**config.mk**
```make
export PLATFORM = asap7
export DESIGN_NAME = res_out_arbiter
export DESIGN_NICKNAME = d
export VERILOG_FILES = /design/src/rtl/res_out_arbiter_pkg.sv /design/src/rtl/res_out_arbiter_rr_arbiter.sv /design/src/rtl/res_out_arbiter.sv
export SDC_FILE = /design/constraint.sdc
export NUM_CORES = 1
export LEC_CHECK = 0
export BUFFER_PORTS_ARGS = -buffer_cell BUFx2_ASAP7_75t_R
export CORE_ASPECT_RATIO = 1.25
export CORE_MARGIN = 1
export CORE_UTILIZATION = 45
export CORNER = TC
export DETAILED_ROUTE_END_ITERATION = 10
export PLACE_DENSITY_LB_ADDON = 0.2
export SLEW_MARGIN = 15
export SYNTH_ARGS = -nofsm -noshare
export SYNTH_HDL_FRONTEND = slang
export SYNTH_SLANG_ARGS = --single-unit
```
**constraint.sdc**
```tcl
# times in ps, capacitances in fF
create_clock -name clk -period 340 [get_ports clk]
set_input_delay 17 -clock clk [delete_from_list [all_inputs] [get_ports clk]]
set_output_delay 17 -clock clk [all_outputs]
set_load 10 [all_outputs]
```
**src/rtl/res_out_arbiter_pkg.sv**
```systemverilog
// res_out_arbiter_pkg: shared sizing constants and FSM encoding for the result-FIFO schedulers
package res_out_arbiter_pkg;
    localparam int RES_WORDS = 32;
    localparam int MODEXP_N_UNITS = 4;
    typedef enum logic {IDLE = 1'b0, XFER = 1'b1} state_t;
endpackage

```
**src/rtl/res_out_arbiter_rr_arbiter.sv**
```systemverilog
// rr_arbiter: combinational round-robin pick of the first requester at or after ptr
module rr_arbiter #(
    parameter int N = 4,
    parameter int ID_W = $clog2(N)
) (
    input  logic [N-1:0]    req,
    input  logic [ID_W-1:0] ptr,
    output logic [N-1:0]    pick,
    output logic [ID_W-1:0] idx
);
    always_comb begin
        pick = '0;
        idx = '0;
        for (int k = N - 1; k >= 0; k--) begin
            if (req[(int'(ptr) + k) % N]) begin
                pick = '0;
                pick[(int'(ptr) + k) % N] = 1'b1;
                idx = ID_W'((int'(ptr) + k) % N);
            end
        end
    end
endmodule

```
**src/rtl/res_out_arbiter.sv**
```systemverilog
// res_out_arbiter: packet-atomic round-robin write scheduler sharing one result FIFO
module res_out_arbiter
    import res_out_arbiter_pkg::*;
#(
    parameter int N_REQ = MODEXP_N_UNITS,
    parameter int DATA_WIDTH = 32,
    parameter int WORDS_PER_RES = RES_WORDS,
    parameter int CNT_W = $clog2(WORDS_PER_RES + 1),
    parameter int ID_W = $clog2(N_REQ)
) (
    input  logic                        clk,
    input  logic                        rst,
    input  logic [N_REQ-1:0]            req,
    input  logic [N_REQ*DATA_WIDTH-1:0] src_data,
    input  logic [N_REQ-1:0]            src_valid,
    output logic [N_REQ-1:0]            src_ready,
    output logic [N_REQ-1:0]            grant,
    output logic [ID_W-1:0]             grant_id,
    output logic [DATA_WIDTH-1:0]       fifo_din,
    output logic                        fifo_wr_en,
    input  logic                        fifo_full,
    output logic                        res_done,
    output logic                        busy
);
    state_t            state;
    logic [CNT_W-1:0]  cnt;
    logic [ID_W-1:0]   rr_ptr;
    logic [N_REQ-1:0]  pick;
    logic [ID_W-1:0]   pick_idx;
    logic              xfer;
    logic              last;

    rr_arbiter #(.N(N_REQ), .ID_W(ID_W)) u_rr (
        .req  (req),
        .ptr  (rr_ptr),
        .pick (pick),
        .idx  (pick_idx)
    );

    always_comb begin
        xfer = state == XFER;
        busy = xfer;
        src_ready = (xfer && !fifo_full) ? grant : '0;
        fifo_wr_en = xfer & src_valid[grant_id] & ~fifo_full;
        fifo_din = fifo_wr_en ? src_data[grant_id*DATA_WIDTH +: DATA_WIDTH] : '0;
        last = cnt == CNT_W'(WORDS_PER_RES - 1);
    end

    always_ff @(posedge clk) begin
        if (rst) begin
            state <= IDLE;
            grant <= '0;
            grant_id <= '0;
            cnt <= '0;
            rr_ptr <= '0;
            res_done <= 1'b0;
        end else begin
            res_done <= 1'b0;
            if (state == IDLE) begin
                if (|req) begin
                    grant <= pick;
                    grant_id <= pick_idx;
                    cnt <= '0;
                    state <= XFER;
                end
            end else if (fifo_wr_en) begin
                cnt <= cnt + 1'b1;
                if (last) begin
                    state <= IDLE;
                    grant <= '0;
                    res_done <= 1'b1;
                    rr_ptr <= (grant_id == ID_W'(N_REQ - 1)) ? '0 : grant_id + 1'b1;
                end
            end
        end
    end
endmodule

```
# After elaboration in Yosys (flattened, before gate mapping)
# Index checks and enable logic that the tools add are counted.
classes:
  addsub: 5
  order_cmp: 9
  n_eq_ne: 4
  shift: 1
  mux: 44
  bitwise: 8
  n_reduce_logical: 16
op_table:
  columns: ["cell", "count"]
  rows:
  - ["$shiftx 128x8->32", 1]
  - ["$mux 4", 9]
  - ["$mux 32", 1]
  - ["$mux 6", 3]
  - ["$mux 1", 17]
  - ["$lt 3x4->1 const B", 3]
  - ["$bmux 1 s2", 5]
  - ["$mux 2", 5]
  - ["$ge 3x1->1 const B", 3]
  - ["$demux 1 s2", 4]
  - ["$add 6x1->6 const B", 1]
  - ["$eq 6x5->1 const B", 1]
  - ["$lt 2x3->1 const B", 2]
  - ["$reduce_and 3->1", 2]
  - ["$reduce_or 2->1", 3]
  - ["$logic_and 1x1->1", 5]
  - ["$add 2x1->2 const B", 2]
  - ["$add 2x2->2 const B", 2]
  - ["$reduce_and 2->1", 2]
  - ["$reduce_or 4->1", 1]
  - ["$and 1x1->1 const A", 3]
  - ["$not 1->1", 3]
  - ["$reduce_or 3->1", 1]
  - ["$and 1x1->1", 2]
  - ["other kinds (6)", 6]
word_totals:
  register_bits: 16
  inputBits: 139
  output_inout_bits: 45

# Logic depth before layout (Yosys ltp)
# Gate-level depths: netlist (run 1).
depth:
  depth_word: 13
  depth_mapped: 9
  ltp_nobuf: 6

# Hierarchy
# A second synthesis (run 1) with hierarchy kept.
unflattened:
  hier_cells: 355
  hier_area_um2: 36.304
modules_own_cells:
  columns: ["module", "instances", "cells_each", "area_each_um2", "seq_area_each_um2"]
  rows:
  - ["res_out_arbiter", 1, 323, 32.834, 4.666]
  - ["rr_arbiter", 1, 32, 3.470, 0.000]

# Worst setup path after synthesis (run 1)
# Ideal clock, no wire load.
synth_path:
  kind: "reg2out"
  start: "reg state, in the netlist busy"
  end: "out fifo_din[24]"
  arrival_ps: 288.4
  t_required_ps: 323.0
  setup_slack_ps: 34.6
  path_stages_with_launch: 9
  cell_sequence: "DFFHQNx1 BUFx6f OR2x2 BUFx6f NOR2x1 AOI22x1 INVx3 BUFx3 OA211x2"
synth_via:
  elab_chain_cells: 3
synth_lines:
  columns: ["item", "line_no", "source"]
  rows:
  - ["start, declared", "res_out_arbiter.sv:25", "state_t state;"]
  - ["start signal, assigned", "res_out_arbiter.sv:51", "state <= IDLE;"]
  - ["start signal, assigned", "res_out_arbiter.sv:64", "state <= XFER;"]
  - ["start signal, assigned", "res_out_arbiter.sv:69", "state <= IDLE;"]
  - ["$and 1x1->1 (2 in series)", "res_out_arbiter.sv:44", "fifo_wr_en = xfer & src_valid[grant_id] & ~fifo_full;"]
  - ["net fifo_wr_en", "res_out_arbiter.sv:20", "output logic fifo_wr_en,"]
  - ["$mux 32", "res_out_arbiter.sv:45", "fifo_din = fifo_wr_en ? src_data[grant_id*DATA_WIDTH +: DATA_WIDTH] : '0;"]
  - ["end, declared", "res_out_arbiter.sv:19", "output logic [DATA_WIDTH-1:0] fifo_din,"]
# The timed path passes the listed nets, and every way through them passes these cells.

# Final worst setup path (run 1)
layout_path:
  start: "reg grant_id[0]"
  end: "out fifo_din[30]"
layout_via:
  elab_chain_cells: 5
  word_cells_on_any_way: 6
layout_lines:
  columns: ["item", "line_no", "source"]
  rows:
  - ["start, declared", "res_out_arbiter.sv:18", "output logic [ID_W-1:0] grant_id,"]
  - ["start signal, assigned", "res_out_arbiter.sv:62", "grant_id <= pick_idx;"]
  - ["parallel branches: the longest is 4 deep, another holds $shiftx 128x8->32", null, null]
  - ["$mux 32 *", "res_out_arbiter.sv:45", null]
# Every way passes the cells marked *. The select of a mux whose other input is x is not followed.

==> out/metrics.csv, run 1 <==
metric,value,unit
final_area,51.4,sq um
drive_gt1_share,68.7,%
synthSimpleGateAreaFrac,36.8,%
drc,0,
worst-setup-path-type,reg -> out,
grt_max_degree,66,
fin_crit_sh,100,%
clkSinkCount,16,
fin_ws,-0.0871,ps
grt_pass1_vias,3781,
cts_max_level,1,
critPathArrivalTime,323,ps
die_h,11.9,um
wl_m3,485,um
finalMaxSlewViolations,0,
power,264,uW
pwr-share-seq,23.0,%
ys_warn_count,1,
critPathBufInv,3,
die_area,117,sq um
worstHoldPathType,in -> reg,
postRouteAntennaNets,0,
fin_worst_skew,3.34,ps
switchingPower,105,uW
wl_m2,304,um
p_clk_share,12.4,%
fin_util,67.5,%
first_iter_violations,101,
rows,36,
root_buffer,BUFx2,
pre_cts_ws,35.8,ps
post-route-min-period,340,ps
ioPinCount,184,
worstPathCellList,INVx2 > BUFx6f > AO21x1 > OR2x2 > OA211x2 > BUFx3,
p_leak,0.0535,uW
synth_fa_ha_area_share,0,%
postSynthAreaPerCell,0.101,sq um
place.detailed.hpwl,858,um
highest_layer,M5,
dominantRegCellSynth,DFFHQNx1,
die-width,9.88,um
placed_cell_area,48.6,sq um
violations,setup timing,
synth_compound_area_share,39.4,%
synth_area,34.9,sq um
irDropWorstVdd,1300,uV
hold_viol_final,0,
tritoncts,done,
gp_congestion,0.566,
slew_headroom,67.2,%
cp_max_fo,65,
crit_family,flip-flops,
maxCapViolations,0,
vias,3848,
dr_wl_m4,186,um
synth_cells,347,
track_usage,10.7,%
p_per_area,5140,nW/um^2
wire_per_inst,1.83,um
cts_made_buffers,3,
worst_path_max_delay_cell,DFFHQNx2,
synth_comb_area_leader,compound AO/OA/AOI/OAI gates,
grt_setup_unrepaired,yes,
worst_slew_pin_slew,105,ps
worst_setup_path_end_kind,output pin,
p_int,159,uW
synthArstFlopShare,0,%
num-fill-cells,457,
start_util,45.9,%
mostFrequentLayoutCells,"155 x BUFx2, 75 x AO21x1, 71 x AND2x2",
synth-seq-cells,16,
fin_nets,658,
coreArea,76.1,sq um
setup_viol,1,
run_status,"complete, but fails checks",
diodes,0,
clkTransAtPathRegs,29,ps
slowest_delay,78,ps
via_per_inst,6.52,
seq_area_frac_synth,13.4,%
cp.required,323,ps
synthToLayoutAreaGrowth,46.9,%
combPwrFrac,64.6,%
start_kind,flop,
final_common_cell,BUFx2,
sw_frac_of_total,39.6,%
grt_first_pass_wirelength,1630,um
routed_wl,1080,um
numPortBuffers,183,
fmax,2.94,GHz
synth_xor_area_share,0.459,%
clockBufferDepth,2,
globalRouteOverflowTotal,0,
synth_nets,486,
firstDrtPassIters,4,
clock_latency,45,ps
whs,15.5,ps
synth_cell_types,29,
layout make-up:
cell class | instances | area [sq um] | area share [%]
Multi-Input combinational cell | 281 | 26.8 | 52.2
Timing Repair Buffer | 198 | 16.5 | 32.1
Tap cell | 72 | 2.10 | 4.09
Timing Repair inverter | 3 | 0.175 | 0.341
Inverter | 16 | 0.773 | 1.50
Sequential cell | 16 | 4.68 | 9.11
Clock buffer | 4 | 0.335 | 0.653
state kept, by name (all words and copies together), names as in the netlist:
name	count
cnt	6
grant_id	2
res_done	1
grant	4
rr_ptr	2
busy	1
path summary, 6_finish.rpt:
kind | startpoint | to | slack, ps | cells past startpoint
worst max-delay path | grant_id[0] | fifo_din[30] | -0.09 | 6
worst min-delay path | rst | cnt[0] | 16 | 3
worst max register to register | grant_id[0] | cnt[3] | 19 | 9
worst min register to register | cnt[5] | cnt[5] | 64 | 1
worst register-to-register path, stage delays in order (launching register included):
cell and delay, ps:
DFFHQNx2 82, AND2x2 32, AO21x1 26, AOI22x1 21, BUFx3 27, BUFx3 19
INVx1 14, BUFx3 30, OA211x2 41, OR3x1 29
what timing repair did:
action | in CTS | in global routing
hold buffers | 1 | 0
pin swaps | 0 | 6
setup buffers | 2 | 3
setup endpoints to repair | 32 | 32
gates cloned | 0 | 3
gates resized for setup | 33 | 41
endpoints found under the hold margin | 3 | 0
layer usage:
metal,GRT usage (%),vias to the layer above
M5,5.56,0
M4,8.42,109
M6,0,0
M3,20.9,337
M7,0,-
M1,-,1544
M2,17.9,1858
power groups by stage:
stage	logic [uW]	clock network [uW]	registers (uW)
after floorplan	122	0	62.5
after global placement	159	0	63.2
after detailed placement	160	0	63.3
after CTS	164	32.8	60.7
after global routing	177	34.9	61.0
final	171	32.8	60.8
cells by family (layout without fill, tap and decap cells):
| logic type | after synthesis | after routing |
|---|---|---|
| AO/OA/AOI/OAI | 134 | 134 |
| XOR/XNOR | 1 | 1 |
| buffers and inverters | 50 | 221 |
| flip-flops | 16 | 16 |
| AND/OR/NAND/NOR | 146 | 146 |
cell usage after synthesis (2+ instances only):
library cell | instances | area share (%)
NAND2x1 | 6 | 1.5
AND3x1 | 8 | 2.0
INVx1 | 14 | 1.8
NOR2x1 | 14 | 3.5
AND2x2 | 71 | 18
OR3x1 | 5 | 1.3
AOI21x1 | 3 | 1.0
BUFx6f | 3 | 1.3
BUFx2 | 29 | 6.0
DFFHQNx1 | 16 | 13
AO21x1 | 75 | 19
OR4x1 | 2 | 0.58
OR2x2 | 38 | 9.5
OAI22x1 | 3 | 1.3
OAI21x1 | 4 | 1.3
OA211x2 | 36 | 12
AO221x1 | 2 | 0.83
AO22x1 | 2 | 0.75
BUFx3 | 2 | 0.50
AO32x1 | 5 | 1.7
metrics by stage:
step,setup TNS [ps],std cells
2_1_floorplan,0,347
3_3_place_gp,0,577
3_5_place_dp,0,577
4_1_cts,0,584
5_1_grt,-221,590
6_report,-0.0871,590
Power figures use the tool's default switching activity.
==> run 2, diff against run 1 <==
==> constraint.sdc (replaced) <==
# times in ps, capacitances in fF
create_clock -name clk -period 340 [get_ports clk]
set_input_delay 17 -clock clk [delete_from_list [all_inputs] [get_ports clk]]
set_output_delay 17 -clock clk [all_outputs]
set_load 1 [all_outputs]
==> run 2 against run 1 <==
Effect of this change:
- the run now ends clean
- non-clock buffer count fell by 5
- routed wire length down 2.0%
- clock power is 7.6% lower
- combinational power decreased by 23%
- power shrank 16%
- sequential cell count stayed put
- critical endpoint is now fifo_din[21]
- largest power group unchanged
==> out/metrics.csv, run 2 (synthesis gave the netlist of run 1 again) <==
metric,value,unit,change
run_status,completed,,
dr_wl_m4,180,um,-3.2%
place.detailed.hpwl,850,um,-0.91%
worst_slew_pin_slew,82.1,ps,-22.8 ps
die_h,11.9,um,unchanged
synthToLayoutAreaGrowth,40.8,%,
top_register,cnt,,
hold_depth,3,,unchanged
die_area,117,sq um,unchanged
cp_max_fo,21,,-68%
maxCapViolations,0,,unchanged
routed_wl,1060,um,-2.0%
wl_m3,459,um,-5.4%
post-route-min-period,334,ps,-5.83 ps
whs,14.8,ps,-0.675 ps
vias,3745,,-2.7%
cp.required,323,ps,about the same
worstHoldPathType,in -> reg,,
finalMaxSlewViolations,0,,unchanged
cts_made_buffers,3,,unchanged
highest_layer,M5,,
die-width,9.88,um,unchanged
final_cell_count_no_fill,584,,-1.0%
coreArea,76.1,sq um,unchanged
grt_pass1_vias,3768,,-0.34%
worst_setup_path_end_kind,output pin,,
regToRegSetupSlack,38,ps,+19 ps
p_leak,0.0476,uW,-11%
diodes,0,,unchanged
final_common_cell,BUFx2,,
clockBufferDepth,2,,unchanged
hold_end,grant[0],,
r2r_cells,7,,-2
min-delay-start,req[0],,
ioPinCount,184,,unchanged
fin_crit_sh,98.3,%,-1.7 points
irDropWorstVdd,1190,uV,-8.6%
clkSinkCount,16,,unchanged
worst-setup-path-type,reg -> out,,
hold_viol_final,0,,unchanged
clkTransAtPathRegs,30,ps,about the same
grt_max_degree,58,,-12%
grt_first_pass_wirelength,1640,um,+0.18%
fin_util,64.7,%,-2.8 points
fmax,2.99,GHz,+1.7%
mostFrequentLayoutCells,"188 x BUFx2, 75 x AO21x1, 71 x AND2x2",,
setup_viol,0,,-1
via_per_inst,6.41,,-1.7%
clock_latency,45,ps,about the same
gp_congestion,0.603,,+6.6%
rows,36,,unchanged
largestRegisters,"cnt: 6 flops, grant: 4 flops",,
fin_worst_skew,3.65,ps,+0.306 ps
worstReg2RegStart,grant_id[0],,
fin_nets,652,,-0.91%
wl_m2,299,um,-1.6%
first_iter_violations,67,,-34%
cts_max_level,1,,unchanged
root_buffer,BUFx2,,
largest_register_ffs,6,,unchanged
wire_per_inst,1.82,um,-1.0%
slew_headroom,74.3,%,+7.1 points
start_util,45.9,%,unchanged
rr_endpoint,cnt[3],,
globalRouteOverflowTotal,0,,unchanged
drc,0,,unchanged
firstDrtPassIters,4,,unchanged
post-place-cells,575,,-0.35%
power,223,uW,-16%
critPathArrivalTime,317,ps,-6 ps
postRouteAntennaNets,0,,unchanged
drive_gt1_share,68.6,%,-0.17 points
track_usage,10.7,%,+0.013 points
start_kind,flop,,
tritoncts,done,,
numPortBuffers,183,,unchanged
p_per_area,4530,nW/um^2,-12%
-- run 2: cell types whose count changed in the layout (fill, tap and decap cells not counted) --
cell	change
BUFx2	+33
INVx2	-1
INVx1	-1
INVx5	+1
BUFx6f	-9
BUFx12f	-1
BUFx3	-7
BUFx10	+1
BUFx4f	-22
-- run 2: routing by layer --
metal	track usage, %	vias to the layer above
M7	0	-
M6	0	0
M5	6.69	0
M4	8.42	117
M3	20.2	306
M2	17.9	1790
M1	-	1532
-- run 2: timing repair --
item | in CTS | in global routing
hold buffers | 1 | 0
pin swaps | 0 | 5
cloned | 0 | 2
endpoints found under the hold margin | 1 | 0
setup endpoints to repair | 32 | 32
setup buffers | 0 | 2
resized for setup | 4 | 7
-- run 2: worst max-delay path by stage --
stage                start      endpoint  cells after the start
2_1_floorplan         busy      grant[1]                      9
3_3_place_gp   grant_id[0]   fifo_din[0]                      6
3_5_place_dp   grant_id[0]   fifo_din[0]                      6
4_1_cts        grant_id[0]   fifo_din[0]                      6
5_1_grt        grant_id[0]   fifo_din[7]                      6
6_report       grant_id[0]  fifo_din[21]                      6
-- run 2: metrics by stage --
step / cell area (sq um) / setup WS, ps / setup TNS, ps
6_report: 49.2 / 5.74 / 0
2_1_floorplan: 34.9 / 67.1 / 0
4_1_cts: 48.8 / 3.42 / 0
3_5_place_dp: 48.4 / 45.8 / 0
3_3_place_gp: 48.4 / 47.8 / 0
5_1_grt: 49.2 / -2.96 / -41.8
-- run 2: worst max-delay path, stage by stage, from the launching register on --
cell and delay, ps:
DFFHQNx2 81, AND2x2 30, AO21x1 27, AOI22x1 37, INVx5 27, OA211x2 46, BUFx2 21
-- run 2: area by class of cell --
cell class	count	area, sq um
Sequential cell	16	4.68
Clock buffer	4	0.292
Timing Repair inverter	2	0.146
Tap cell	72	2.10
Timing Repair Buffer	193	14.4
Multi-Input combinational cell	281	26.8
Fill cell	461	26.9
Inverter	16	0.802
-- run 2: where the power goes --
| group | total [uW] | switching (uW) | internal (uW) |
|---|---|---|---|
| clock network | 30.3 | 18.3 | 12.0 |
| registers | 60.6 | 2.21 | 58.4 |
| logic | 132 | 52.7 | 79.2 |
| total | 223 | 73.2 | 150 |
==> run 3, diff against run 2 <==
Settings changed: ABC_AREA set to 1, CORE_UTILIZATION 45 to 46.
==> run 3 against run 2 <==
Effect of this change:
- fmax up 1.8%
- cell area is 5.4% higher
- combinational power down 8%
- global-route usage increased by 0.13 points
- routed wire length grew 6.5%
==> out/metrics.csv, run 3 <==
metric,value,unit,change
maxCapViolations,0,,unchanged
seq_area_frac_synth,12.2,%,-1.1 points
gp_congestion,0.568,,-5.9%
yosys.area.top_type,OA21x2,,
cp_num_cells,5,,-1
drive_gt1_share,71.9,%,+3.4 points
final_common_cell,BUFx2,,
synth_cell_types,25,,-14%
ys_warn_count,1,,unchanged
finalMaxSlewViolations,0,,unchanged
routed_wl,1130,um,+6.5%
vias,3924,,+4.8%
start_util,47.1,%,+1.2 points
ys_top_cells_by_area,"OA21x2 44%, DFFHQNx1 12%, AOI21x1 6.7%",,
largestRegisters,"cnt: 6 flops, grant: 4 flops",,
critPathArrivalTime,311,ps,-6 ps
postRouteAntennaNets,0,,unchanged
top_register,cnt,,
final_cell_count_no_fill,598,,+2.4%
grt_first_pass_wirelength,1770,um,+8.1%
cp_max_fo,64,,+200%
dominantRegCellSynth,DFFHQNx1,,
tritoncts,done,,
post-place-cells,594,,+3.3%
globalRouteOverflowTotal,0,,unchanged
worst_setup_path_end_kind,output pin,,
place.detailed.hpwl,927,um,+9.0%
synth-seq-cells,16,,unchanged
worstHoldPathType,in -> reg,,
clock_latency,45,ps,about the same
fin_nets,664,,+1.8%
hold_viol_final,0,,unchanged
ioPinCount,184,,unchanged
run_status,completed,,
synth_area,38.1,sq um,+9.1%
drc,0,,unchanged
startpoint,grant_id[0],,
slowest_delay,77,ps,-4 ps
grt_setup_unrepaired,no,,
synth_cells,364,,+4.9%
fin_crit_sh,96.6,%,-1.7 points
postSynthAreaPerCell,0.105,sq um,+4.0%
fmax,3.04,GHz,+1.8%
firstDrtPassIters,3,,-1
worst_path_max_delay_cell,DFFHQNx2,,
worst_slew_pin_slew,131,ps,+48.5 ps
post-route-min-period,328,ps,-5.78 ps
mostFrequentLayoutCells,"186 x BUFx2, 164 x OA21x2, 26 x NAND2x1",,
via_per_inst,6.56,,+2.3%
regToRegSetupSlack,54,ps,+15 ps
synth_commonest_cells,"164 x OA21x2, 27 x BUFx2, 26 x NAND2x1",,
track_usage,10.8,%,+0.13 points
rr_endpoint,cnt[4],,
first_iter_violations,89,,+33%
rows,37,,+2.8%
grt_pass1_vias,3850,,+2.2%
die_h,12.2,um,+2.7%
root_buffer,BUFx2,,
crit_family,buffers and inverters,,
r2r_cells,7,,unchanged
numPortBuffers,183,,unchanged
crit_top_cell,OA21x2,,
endpoint,fifo_din[26],,
start_kind,flop,,
synthToLayoutAreaGrowth,36.1,%,
worst-setup-path-type,reg -> out,,
fin_worst_skew,3.66,ps,+0.0162 ps
postCtsSetupBuffers,0,,unchanged
diodes,0,,unchanged
coreArea,80.9,sq um,+6.3%
clockBufferDepth,2,,unchanged
setup_viol,0,,unchanged
p_leak,0.0539,uW,+13%
finalSetupTns,0,ps,unchanged
p_per_area,4150,nW/um^2,-8.3%
clkSinkCount,16,,unchanged
cts_max_level,1,,unchanged
worstReg2RegStart,grant_id[1],,
synth_nets,503,,+3.5%
worstPathCellList,INVx2 > BUFx4 > OA21x2 > OA21x2 > BUFx2,,
cts_made_buffers,3,,unchanged
synthArstFlopShare,0,%,unchanged
largest_register_ffs,6,,unchanged
irDropWorstVdd,1520,uV,+27%
grt_max_degree,65,,+12%
die-width,10.1,um,+2.6%
synth_top_cell_area_share,43.9,%,+25 points
synth_most_common_cell,OA21x2,,
wire_per_inst,1.89,um,+4.0%
critPathBufInv,3,,+1
cp.required,323,ps,about the same
die_area,124,sq um,+5.4%
slew_headroom,59.2,%,-15 points
clkTransAtPathRegs,31,ps,about the same
run 3: cell count changes after synthesis, sizes merged, moves of 5 or more:
cell   delta
AND2     -66
AND3      -8
AO21     -60
AO32      -5
AOI21    +19
INV      +11
NAND2    +21
NOR2      +6
OA21    +163
OA211    -36
OAI21     +7
OR2      -37
run 3: cell type report:
type / instances / area, sq um
multi-input combinational: 286 / 29.3
fill: 489 / 29.0
timing repair buffer: 191 / 14.1
sequential: 16 / 4.68
tap: 74 / 2.16
inverter: 27 / 1.28
clock buffer: 4 / 0.335
run 3: timing repair:
action	4_1_cts	5_1_grt
hold buffers	0	0
setup endpoints to repair	0	21
resized for setup	0	1
run 3: worst reg2reg max path: stages, from the launching register on:
cell,delay [ps]
DFFHQNx1,97
OA21x2,38
OAI21x1,12
AOI21x1,15
BUFx6f,38
INVx2,26
OR3x1,34
AOI21x1,13
run 3: worst min-delay path by stage:
stage               startpoint  endpoint  slack [ps]  cells past startpoint
floorplan               req[0]  grant[0]          39                      3
global placement           rst    cnt[2]          61                      2
detailed placement         rst  grant[0]          61                      2
CTS                        rst  grant[0]           8                      2
global route               rst  grant[0]           7                      2
finish                     rst  grant[0]           6                      2
run 3: layer usage:
metal  GRT usage [%]  routed length [um]  vias to the layer above
M2              23.2                 351                     1965
M6                 0                   0                        0
M4              3.46                 189                       84
M7                 0                   0                        -
M1                 -                   -                     1583
M5              3.65                  67                        0
M3              22.2                 520                      292
run 3: through the flow:
stage	total power [uW]	util, %	worst slack (ps)	cell area, sq um	hold WS (ps)
final	215	64.1	11.5	51.9	6.41
after global routing	222	64.1	0.669	51.9	7.15
after CTS	215	64.1	12.2	51.9	7.70
after detailed placement	184	63.7	53.8	51.5	60.6
after global placement	183	63.7	57.1	51.5	60.8
after floorplan	148	-	94.4	38.1	39.0
run 3: power by group:
group / leakage [uW] / switching [uW] / internal, uW
combinational: 0.0500 / 51.5 / 69.5
sequential: 0.00359 / 3.07 / 57.6
clock: 0.000341 / 19.0 / 14.5
total: 0.0539 / 73.6 / 142
run 3: logic make-up (layout without fill, tap and decap cells):
| group | Yosys count | count (layout) | share of synthesized area (%) |
|---|---|---|---|
| buffers and inverters | 62 | 222 | 10.9 |
| xor gates and xnor gates | 3 | 3 | 1.26 |
| and+or+nand+nor | 67 | 67 | 16.5 |
| DFF | 16 | 16 | 12.2 |
| AOI/OAI and AO/OA | 216 | 216 | 59.1 |
